==> config.mk <==
export PLATFORM = asap7
export DESIGN_NAME = conv_bridge
export DESIGN_NICKNAME = d
export VERILOG_FILES = /design/src/rtl/conv_bridge.sv
export SDC_FILE = /design/constraint.sdc
export NUM_CORES = 1
export LEC_CHECK = 0
export BUFFER_PORTS_ARGS = -buffer_cell BUFx2_ASAP7_75t_R
export CORE_UTILIZATION = 55
export CORNER = TC
export CTS_CLUSTER_DIAMETER = 5
export DETAILED_ROUTE_END_ITERATION = 6
export GPL_TIMING_DRIVEN = 0
export MAX_ROUTING_LAYER = M5
export PLACE_DENSITY = 0.88
export REMOVE_ABC_BUFFERS = 1
export SLEW_MARGIN = 10
export SYNTH_ARGS = -nofsm -noshare
export SYNTH_HDL_FRONTEND = slang
export SYNTH_SLANG_ARGS = --single-unit
==> constraint.sdc <==
# times in ps, capacitances in fF
create_clock -name clock -period 265 [get_ports clock]
set_input_delay 26.5 -clock clock [delete_from_list [all_inputs] [get_ports clock]]
set_output_delay 26.5 -clock clock [all_outputs]
set_load 5 [all_outputs]
==> src/rtl/conv_bridge.sv <==
// conv_bridge: bridges an upstream dav_/rfd producer handshake to a downstream
// soc/eoc converter handshake through a 2-entry FIFO.
//
// Ports:
//   clock    in   system clock, all state changes on the rising edge
//   reset_   in   synchronous active-low reset
//   dav_in_  in   upstream data-valid, active low
//   d_in     in   upstream data byte, valid while dav_in_ = 0
//   rfd_out  out  ready-for-data to upstream, active high
//   soc      in   start-of-conversion from downstream
//   eoc      out  end-of-conversion, 1 = idle or result ready
//   x        out  result byte, held from pop until the next pop
//   count    out  number of buffered bytes, 0..2
module conv_bridge (
    input  logic       clock,
    input  logic       reset_,
    input  logic       dav_in_,
    input  logic [7:0] d_in,
    output logic       rfd_out,
    input  logic       soc,
    output logic       eoc,
    output logic [7:0] x,
    output logic [1:0] count
);

    typedef enum logic {
        StIdleIn,
        StWaitDav
    } in_state_e;

    typedef enum logic [1:0] {
        StIdleOut,
        StWaitSocLow,
        StWaitData,
        StSettle
    } out_state_e;

    in_state_e  in_state_q, in_state_d;
    out_state_e out_state_q, out_state_d;

    logic [7:0] mem_q [2];
    logic       wr_ptr_q;
    logic       rd_ptr_q;
    logic [1:0] count_q, count_d;
    logic [7:0] x_q;
    logic       push;
    logic       pop;

    // Input side: a byte is taken only when there is room before the edge,
    // so a full FIFO never accepts, even if it is popped at the same edge.
    always_comb begin
        in_state_d = in_state_q;
        push       = 1'b0;
        unique case (in_state_q)
            StIdleIn: begin
                if (!dav_in_ && (count_q < 2'd2)) begin
                    push       = 1'b1;
                    in_state_d = StWaitDav;
                end
            end
            StWaitDav: begin
                if (dav_in_) begin
                    in_state_d = StIdleIn;
                end
            end
        endcase
    end

    // Output side: x is loaded on the pop, then SETTLE gives it one full cycle
    // before eoc rises.
    always_comb begin
        out_state_d = out_state_q;
        pop         = 1'b0;
        unique case (out_state_q)
            StIdleOut: begin
                if (soc) out_state_d = StWaitSocLow;
            end
            StWaitSocLow: begin
                if (!soc) out_state_d = StWaitData;
            end
            StWaitData: begin
                if (count_q != 2'd0) begin
                    pop         = 1'b1;
                    out_state_d = StSettle;
                end
            end
            StSettle: begin
                out_state_d = StIdleOut;
            end
        endcase
    end

    // push is never raised at count 2 and pop never at count 0, so this
    // stays within 0..2.
    assign count_d = count_q + {1'b0, push} - {1'b0, pop};

    always_ff @(posedge clock) begin
        if (!reset_) begin
            in_state_q  <= StIdleIn;
            out_state_q <= StIdleOut;
            wr_ptr_q    <= 1'b0;
            rd_ptr_q    <= 1'b0;
            count_q     <= 2'd0;
            x_q         <= 8'h00;
            for (int i = 0; i < 2; i++) begin
                mem_q[i] <= 8'h00;
            end
        end else begin
            in_state_q  <= in_state_d;
            out_state_q <= out_state_d;
            count_q     <= count_d;
            if (push) begin
                mem_q[wr_ptr_q] <= d_in;
                wr_ptr_q        <= ~wr_ptr_q;
            end
            if (pop) begin
                x_q      <= mem_q[rd_ptr_q];
                rd_ptr_q <= ~rd_ptr_q;
            end
        end
    end

    assign rfd_out = (in_state_q == StIdleIn);
    assign eoc     = (out_state_q == StIdleOut);
    assign x       = x_q;
    assign count   = count_q;

endmodule

==> flow_summary.yaml, run 1 <==
outcome:
  status: "complete, no violations"
timing:
  fin_crit_ps: 242
  hold_slack_ps: 8.08
  tightest_slew_ps: 154
  slew_viol_final: 0
  post-route-period-util_pct: 91.4
  timing.fmax_ghz: 4.13
  rsz0062_at_grt: "false"
  hold_violations: 0
  fin_setup_tns_ps: 0
  skew_ps: 4.94
  slew_headroom_pct: 51.9
  setup_violations: 0
critical_path:
  crit_path_top_delay_cell: "DFFHQNx1"
  rr_endpoint: "x[3]"
  critPathKind: "reg2reg"
  crit_chain: "INVx2, OA211x2, OA211x2, OA21x2"
  arrival_ps: 292
  cp.depth: 4
  cpPeakStageDelay_ps: 73
  end_kind: "flop"
  crit_fanout: 18
  reg2reg_depth: 4
  r2r_start: "out_state_q[1]"
  path_buf_inv: 1
  startpoint: "out_state_q[1]"
  required_ps: 315
  r2r_setup_slack_ps: 23
  cpLargestDelayFamily: "compound AO/OA/AOI/OAI gates"
  startpoint_type: "flop"
  cp_common_cell: "OA211x2"
route:
  wl_m4_um: 24
  drt_first_iter_violations: 67
  m2_length_um: 137
  top_layer_used: "M5"
  m3_length_um: 173
  vias_per_cell: 6.03
  wl_per_cell_um: 1.53
  drc: 0
  num_vias: 1362
  ant_nets: 0
  drt_first_pass_iters: 2
  wirelength_um: 345
clock_network:
  cts_buffer_depth: 2
  clk_latency_ps: 52
  post-cts-setup-buffers: 0
  root_buffer: "BUFx2"
  htree_levels: 2
  clock_sinks: 31
  cts_resized: 0
  tritoncts: "built"
  numCtsBuffers: 5
  path_clk_slew_ps: 32
  cts_hold_buf: 8
place:
  io_buffers: 23
  dpl.hpwl_um: 236
  gp_congestion: 0.553
logic_synthesis:
  synth_area_per_cell_um2: 0.129
  synth_top_area_share_pct: 45.9
  synth_xor_area_share_pct: 0.889
  synth_compound_area_share_pct: 24.4
  syn_inst: 152
  seq_area_frac_synth_pct: 45.9
  synth_seq_cells: 31
  yosysTopAreaCell: "DFFHQNx1"
  synth_comb_area_leader: "compound AO/OA/AOI/OAI gates"
  synthSimpleGateAreaFrac_pct: 17.2
  syn_area_um2: 19.7
  synth.distinct_cells: 22
  yosys.area_share.adder_pct: 0
  yosys_warnings: 1
  synthTopCellsByArea: "DFFHQNx1 (46%), OA21x2 (7.8%), INVx1 (6.2%)"
grt:
  grt_pass1_wl_um: 581
  grt_max_degree: 26
  grt_pass1_vias: 1351
  grt.total_usage_pct: 9.17
  overflow: 0
pwr:
  irDropWorstVdd_v: 0.00346
  leakage_nw: 21.2
  totalPowerFinal_uw: 280
  power.density_nw_per_um2: 12100
floorplan:
  initial_core_util_pct: 58.4
  die_h_um: 7.98
  fp.dieW_um: 7.98
  die_area_um2: 63.7
  row_count: 21
  boundaryPins: 24
  coreArea_um2: 33.7
min_path:
  min-delay-path-class: "in2reg"
  whs_path_depth: 3
  holdPathEnd: "mem_q[1][3]"
  worstHoldStart: "d_in[3]"
cells_and_area:
  drive_gt1_share_pct: 38.6
  ff_latch_area_um2: 9.04
  diodes: 0
  layout_commonest_cell: "BUFx2"
  fin_nets: 195
  layout_common_cells: "BUFx2 (36), DFFHQNx1 (31), INVx1 (28)"
  n_fill_cell: 183
  multi_input_area_um2: 8.35
  syn2layout_area_growth_pct: 17.5
  post-route-util_pct: 68.7
job:
  maxCapViolCount: 0
-- tightest hold or removal path, cell delays in order --
cell,delay [ps]
BUFx2,15
BUFx2,18
AO22x1,19
-- metal layers --
layer / track usage, % / vias up
M1: - / 558
M2: 14.8 / 711
M3: 14.3 / 74
M4: 2.79 / 19
M5: 2.32 / 0
M6: - / 0
M7: - / -
-- worst max path at each step --
stage / to / slack (ps)
finish: x[3] / 23
global route: x[3] / 16
detailed placement: x[3] / 30
CTS: x[3] / 25
global placement: x[0] / 32
floorplan: x[0] / 39
-- through the flow --
stage,setup WS (ps),instance area [µm²],cells
after floorplan,39.3,18.9,145
after global placement,32.0,21.8,210
after detailed placement,30.4,21.8,210
after CTS,24.7,23.1,226
after global routing,15.9,23.1,226
final,22.8,23.1,226
-- final cells by class --
class	instances	area share (%)
Clock inverter	1	0.315
Sequential cell	31	39.1
Tap cell	42	5.30
Clock buffer	7	2.96
Multi-Input combinational cell	82	36.1
Inverter	32	6.43
Timing Repair Buffer	31	9.77
-- cell usage after synthesis --
cell	n
OA211x2	10
AO21x1	9
AND2x2	1
AND2x4	2
INVx2	3
NOR2x1	10
OAI21x1	1
OR5x1	1
BUFx3	2
XNOR2x1	1
AO22x1	8
INVx1	28
AO221x1	1
INVx4	1
AND3x1	13
BUFx6f	1
BUFx2	3
DFFHQNx1	31
BUFx12f	1
OR3x1	2
OA21x2	15
NAND2x1	8
-- report_power, final --
group	leakage, nW	switching (mW)	internal [mW]	total [mW]
Combinational	13.4	0.0183	0.0171	0.0354
Sequential	6.87	0.00542	0.147	0.152
Clock	0.861	0.0490	0.0433	0.0923
-- flip-flops by register name, summed over array words and instances (netlist names) --
signal and cells:
count 2, rd_ptr_q 1, out_state_q 2, mem_q 16
x 8, in_state_q 1, wr_ptr_q 1
-- cells by family after synthesis --
kind of cell    count (synthesis)
compound gates                 44
xor+xnor                        1
buf+inv                        39
flops                          31
simple gates                   37
Note: power is estimated with default switching activity, not from simulation.
==> inputs of run 2 (changes only) <==
Settings changed: SETUP_SLACK_MARGIN set to 50.0.
==> flow_summary.yaml, run 2 (synthesized netlist as in run 1, its figures left out) <==
timing:
  skew_ps: 4.93
  post-route-period-util_pct: 80.7
  fin_crit_ps: 214
  fin_setup_tns_ps: 0
  hold_violations: 0
  rsz0062_at_grt: "true"
  slew_viol_final: 0
  slew_headroom_pct: 69.5
  setup_violations: 0
  tightest_slew_ps: 97.5
  timing.fmax_ghz: 4.68
pwr:
  irDropWorstVdd_v: 0.00355
  leakage_nw: 23.0
  power.density_nw_per_um2: 11800
clock_network:
  numCtsBuffers: 5
  root_buffer: "BUFx2"
  clk_latency_ps: 52
  htree_levels: 2
  cts_buffer_depth: 2
  clock_sinks: 31
  tritoncts: "built"
  path_clk_slew_ps: 33
critical_path:
  startpoint: "out_state_q[0]"
  path_buf_inv: 1
  cpPeakStageDelay_ps: 76
  critPathKind: "reg2reg"
  r2r_setup_slack_ps: 51
  arrival_ps: 253
  rr_endpoint: "x[2]"
  crit_fanout: 8
  startpoint_type: "flop"
  cp.depth: 4
  required_ps: 305
  cpLargestDelayFamily: "compound AO/OA/AOI/OAI gates"
  crit_path_top_delay_cell: "DFFHQNx1"
  reg2reg_depth: 4
  r2r_start: "out_state_q[0]"
  crit_chain: "OA211x2, BUFx3, NOR2x1, OA21x2"
  end_kind: "flop"
  cp-endpoint: "x[2]"
place:
  dpl_cell_area_um2: 21.8
  dpl.hpwl_um: 236
  io_buffers: 23
  gp_congestion: 0.553
cells_and_area:
  largest_reg_flops: 16
  syn2layout_area_growth_pct: 21.9
  top_register: "mem_q"
  drive_gt1_share_pct: 42.5
  finish.instance_area_um2: 24.0
  n_fill_cell: 177
  layout_commonest_cell: "BUFx2"
  layout_common_cells: "BUFx2 (35), DFFHQNx1 (30), INVx1 (28)"
  diodes: 0
  fin_nets: 204
route:
  drt_first_pass_iters: 2
  drc: 0
  vias_per_cell: 6.07
  wl_per_cell_um: 1.65
  wirelength_um: 387
  ant_nets: 0
  num_vias: 1426
  drt_first_iter_violations: 42
grt:
  overflow: 0
  grt_pass1_wl_um: 633
  grt_pass1_vias: 1433
  grt.total_usage_pct: 10.2
  grt_max_degree: 26
floorplan:
  die_area_um2: 63.7
  initial_core_util_pct: 58.4
  row_count: 21
  fp.dieW_um: 7.98
  die_h_um: 7.98
  coreArea_um2: 33.7
  boundaryPins: 24
min_path:
  min-delay-path-class: "in2reg"
  worstHoldStart: "d_in[3]"
job:
  maxCapViolCount: 0
outcome:
  status: "complete, no violations"
[run 2: final cells by class]
type,instances,area [µm²],share of cell area [%]
flip-flops and latches,31,9.05,37.8
multi-input cells,83,8.49,35.4
repair buffers,39,2.97,12.4
inverters,32,1.49,6.20
well taps,42,1.22,5.11
clock buffers,7,0.685,2.86
clock inverters,1,0.0729,0.304
[run 2: metrics by stage]
| step | total power, mW | setup WS (ps) | utilization (%) | hold slack (ps) | std cells |
|---|---|---|---|---|---|
| 3_3_place_gp | 0.190 | 32.0 | 64.7 | 51.8 | 210 |
| 3_5_place_dp | 0.191 | 30.4 | 64.7 | 52.0 | 210 |
| 6_report | 0.283 | 51.1 | 71.2 | 8.50 | 235 |
| 2_1_floorplan | 0.182 | 39.3 | - | 29.5 | 145 |
| 4_1_cts | 0.281 | 50.2 | 70.8 | 7.99 | 234 |
| 5_1_grt | 0.288 | 45.1 | 71.2 | 6.56 | 235 |
[run 2: how the worst min path moves through the flow]
stage / slack [ps] / endpoint / cells after the start
after floorplan: 29 / out_state_q[1] / 2
after global placement: 52 / mem_q[1][7] / 2
after detailed placement: 52 / mem_q[1][7] / 2
after CTS: 8 / mem_q[1][3] / 3
after global routing: 7 / mem_q[1][3] / 3
final: 9 / mem_q[1][3] / 3
[run 2: per-layer routing]
metal / wire (µm) / global-route usage [%] / part of all wire (%)
M5: 17 / 3.19 / 4.4
M4: 33 / 2.92 / 8.5
M2: 141 / 15.4 / 36
M7: 0 / - / 0
M3: 194 / 16.5 / 50
M6: 0 / - / 0
[run 2: repair_timing]
item	in CTS	in global routing
setup buffers	7	1
hold buffers	8	0
setup endpoints to repair	9	17
pin swaps	1	9
hold endpoints to repair	16	0
gates resized for setup	0	3
gates cloned	1	0
[run 2: worst register-to-register path: cells and delay by family, from the launching register on]
family          cells  stage delay (ps)
simple gates        1                9
buf+inv             1               28
compound gates      2               90
flops               1               76
[run 2: where the power goes]
part,total (mW),internal [mW],switching (mW),leakage [nW]
registers,0.152,0.147,0.00539,6.93
logic,0.0380,0.0185,0.0195,15.2
clock network,0.0926,0.0433,0.0494,0.861
total,0.283,0.208,0.0743,23.0
==> inputs of run 3 (changes only) <==
Settings changed: ABC_AREA set to 1, PLACE_DENSITY 0.88 to 0.87.
Clock period 265 ps to 210 ps, I/O delays scaled along.
==> flow_summary.yaml, run 3 <==
critical_path:
  r2r_start: "count[1]"
  crit_fanout: 9
  cpLargestDelayFamily: "flip-flops"
  crit_chain: "NAND2x2, NOR2x2, AO21x2, AOI21x1"
  critPathKind: "reg2reg"
  required_ps: 248
  crit_path_top_delay_cell: "DFFHQNx2"
  end_kind: "flop"
  path_buf_inv: 0
  arrival_ps: 239
  startpoint_type: "flop"
  rr_endpoint: "wr_ptr_q"
  reg2reg_depth: 4
  r2r_setup_slack_ps: 9
  cpPeakStageDelay_ps: 77
timing:
  hold_slack_ps: 0.648
  fin_crit_ps: 201
  skew_ps: 5.72
  slew_viol_final: 0
  setup_violations: 0
  timing.fmax_ghz: 4.97
  rsz0062_at_grt: "true"
  post-route-period-util_pct: 95.8
  hold_violations: 0
  tightest_slew_ps: 94.2
  slew_headroom_pct: 70.6
  fin_setup_tns_ps: 0
pwr:
  power.density_nw_per_um2: 14500
  totalPowerFinal_uw: 403
  irDropWorstVdd_v: 0.00431
  leakage_nw: 27.6
place:
  dpl.hpwl_um: 248
  dp.cells: 220
  io_buffers: 23
  dpl_cell_area_um2: 23.2
  gp_congestion: 0.500
floorplan:
  row_count: 22
  initial_core_util_pct: 58.1
  die_area_um2: 67.5
  fp.dieW_um: 8.22
  die_h_um: 8.22
  boundaryPins: 24
  coreArea_um2: 36.6
logic_synthesis:
  synth_comb_area_leader: "compound AO/OA/AOI/OAI gates"
  synth_compound_area_share_pct: 28.9
  synth_top_area_share_pct: 42.5
  synthArstFlopShare_pct: 0
  yosys_warnings: 1
  seq_area_frac_synth_pct: 42.5
  ys_top_cells_by_count: "DFFHQNx1 (31), INVx1 (30), OAI21x1 (28), AOI21x1 (12), AO21x1 (10)"
  syn_area_um2: 21.3
  synth_xor_area_share_pct: 0
  yosysTopAreaCell: "DFFHQNx1"
  synth_seq_cells: 31
  synthTopCellsByArea: "DFFHQNx1 (43%), OAI21x1 (15%), AOI21x1 (6.6%)"
  syn_inst: 163
  synthFlopType: "DFFHQNx1"
  yosys.area_share.adder_pct: 0
  synth.most_common_cell: "DFFHQNx1"
  synth.distinct_cells: 21
  synthSimpleGateAreaFrac_pct: 16.7
  synth_area_per_cell_um2: 0.130
cells_and_area:
  layout_common_cells: "BUFx3 (32), OAI21x1 (29), INVx1 (28), DFFHQNx1 (28), BUFx2 (25)"
  layout_commonest_cell: "BUFx3"
  syn2layout_area_growth_pct: 31.1
  fin_nets: 231
  diodes: 0
  drive_gt1_share_pct: 42.7
  n_fill_cell: 175
  top_register: "mem_q"
  largest_reg_flops: 16
  finish.instance_area_um2: 27.9
  fin_cells: 264
route:
  ant_nets: 0
  wirelength_um: 429
  drt_first_pass_iters: 6
  num_vias: 1592
  vias_per_cell: 6.03
  wl_per_cell_um: 1.63
  drt_first_iter_violations: 13
  drc: 0
min_path:
  worstHoldStart: "d_in[4]"
  whs_path_depth: 4
  min-delay-path-class: "in2reg"
  holdPathEnd: "mem_q[1][4]"
clock_network:
  numCtsBuffers: 5
  tritoncts: "built"
  path_clk_slew_ps: 26
  clk_latency_ps: 53
  cts_buffer_depth: 2
  clock_sinks: 31
  htree_levels: 2
  root_buffer: "BUFx2"
grt:
  grt.total_usage_pct: 10.6
  grt_max_degree: 19
  grt_pass1_vias: 1519
  overflow: 0
  grt_pass1_wl_um: 692
outcome:
  status: "complete, no violations"
job:
  maxCapViolCount: 0
## run 3: layer usage
| layer | routed length, µm | track usage [%] | vias to the layer above |
|---|---|---|---|
| M1 | - | - | 649 |
| M7 | 0 | - | - |
| M4 | 45 | 2.46 | 27 |
| M3 | 222 | 16.7 | 95 |
| M2 | 141 | 16.6 | 821 |
| M6 | 0 | - | 0 |
| M5 | 19 | 3.80 | 0 |
## run 3: worst max path at each step
stage               startpoint  endpoint  slack, ps  cells after the start
finish                count[1]  wr_ptr_q          9                      4
global route          count[1]  count[0]          3                      6
CTS                   count[1]  count[0]         14                      6
detailed placement    count[1]  rd_ptr_q        -50                      3
global placement      count[1]  rd_ptr_q        -47                      3
floorplan             count[1]  rd_ptr_q        -49                      3
## run 3: worst reg2reg max path, stage delays in order, from the launching register on
cell	delay, ps
DFFHQNx2	77
NAND2x2	25
NOR2x2	19
AO21x2	47
AOI21x1	20
## run 3: metrics by stage
stage          worst slack (ps)  util [%]
2_1_floorplan             -48.8         -
3_3_place_gp              -46.6      63.5
3_5_place_dp              -50.4      63.5
4_1_cts                    13.6      73.6
5_1_grt                    2.65      76.2
6_report                   8.89      76.2
## run 3: cell families after synthesis
logic type | Yosys count
compound gates | 55
buf+inv | 44
simple gates | 33
flops | 31
## run 3: layout make-up
type | count | area, µm² | area share (%)
clock buffer | 8 | 0.714 | 2.56
inverter | 34 | 1.62 | 5.81
multi-input combinational | 89 | 9.89 | 35.5
sequential | 31 | 9.08 | 32.6
tap | 44 | 1.28 | 4.60
timing repair buffer | 58 | 5.28 | 18.9
## run 3: power breakdown
group / total, mW / switching (mW) / internal, mW / leakage, nW
Sequential: 0.199 / 0.0102 / 0.189 / 7.04
Combinational: 0.0918 / 0.0499 / 0.0419 / 19.7
Clock: 0.112 / 0.0590 / 0.0531 / 0.784
## run 3: what timing repair did
action                                 in CTS  in global routing
resized for setup                          26                  6
hold buffers                                6                  0
setup endpoints to repair                  41                 41
pin swaps                                   4                 11
endpoints found under the hold margin       9                  0
gates cloned                                1                  1
setup buffers                              20                  8
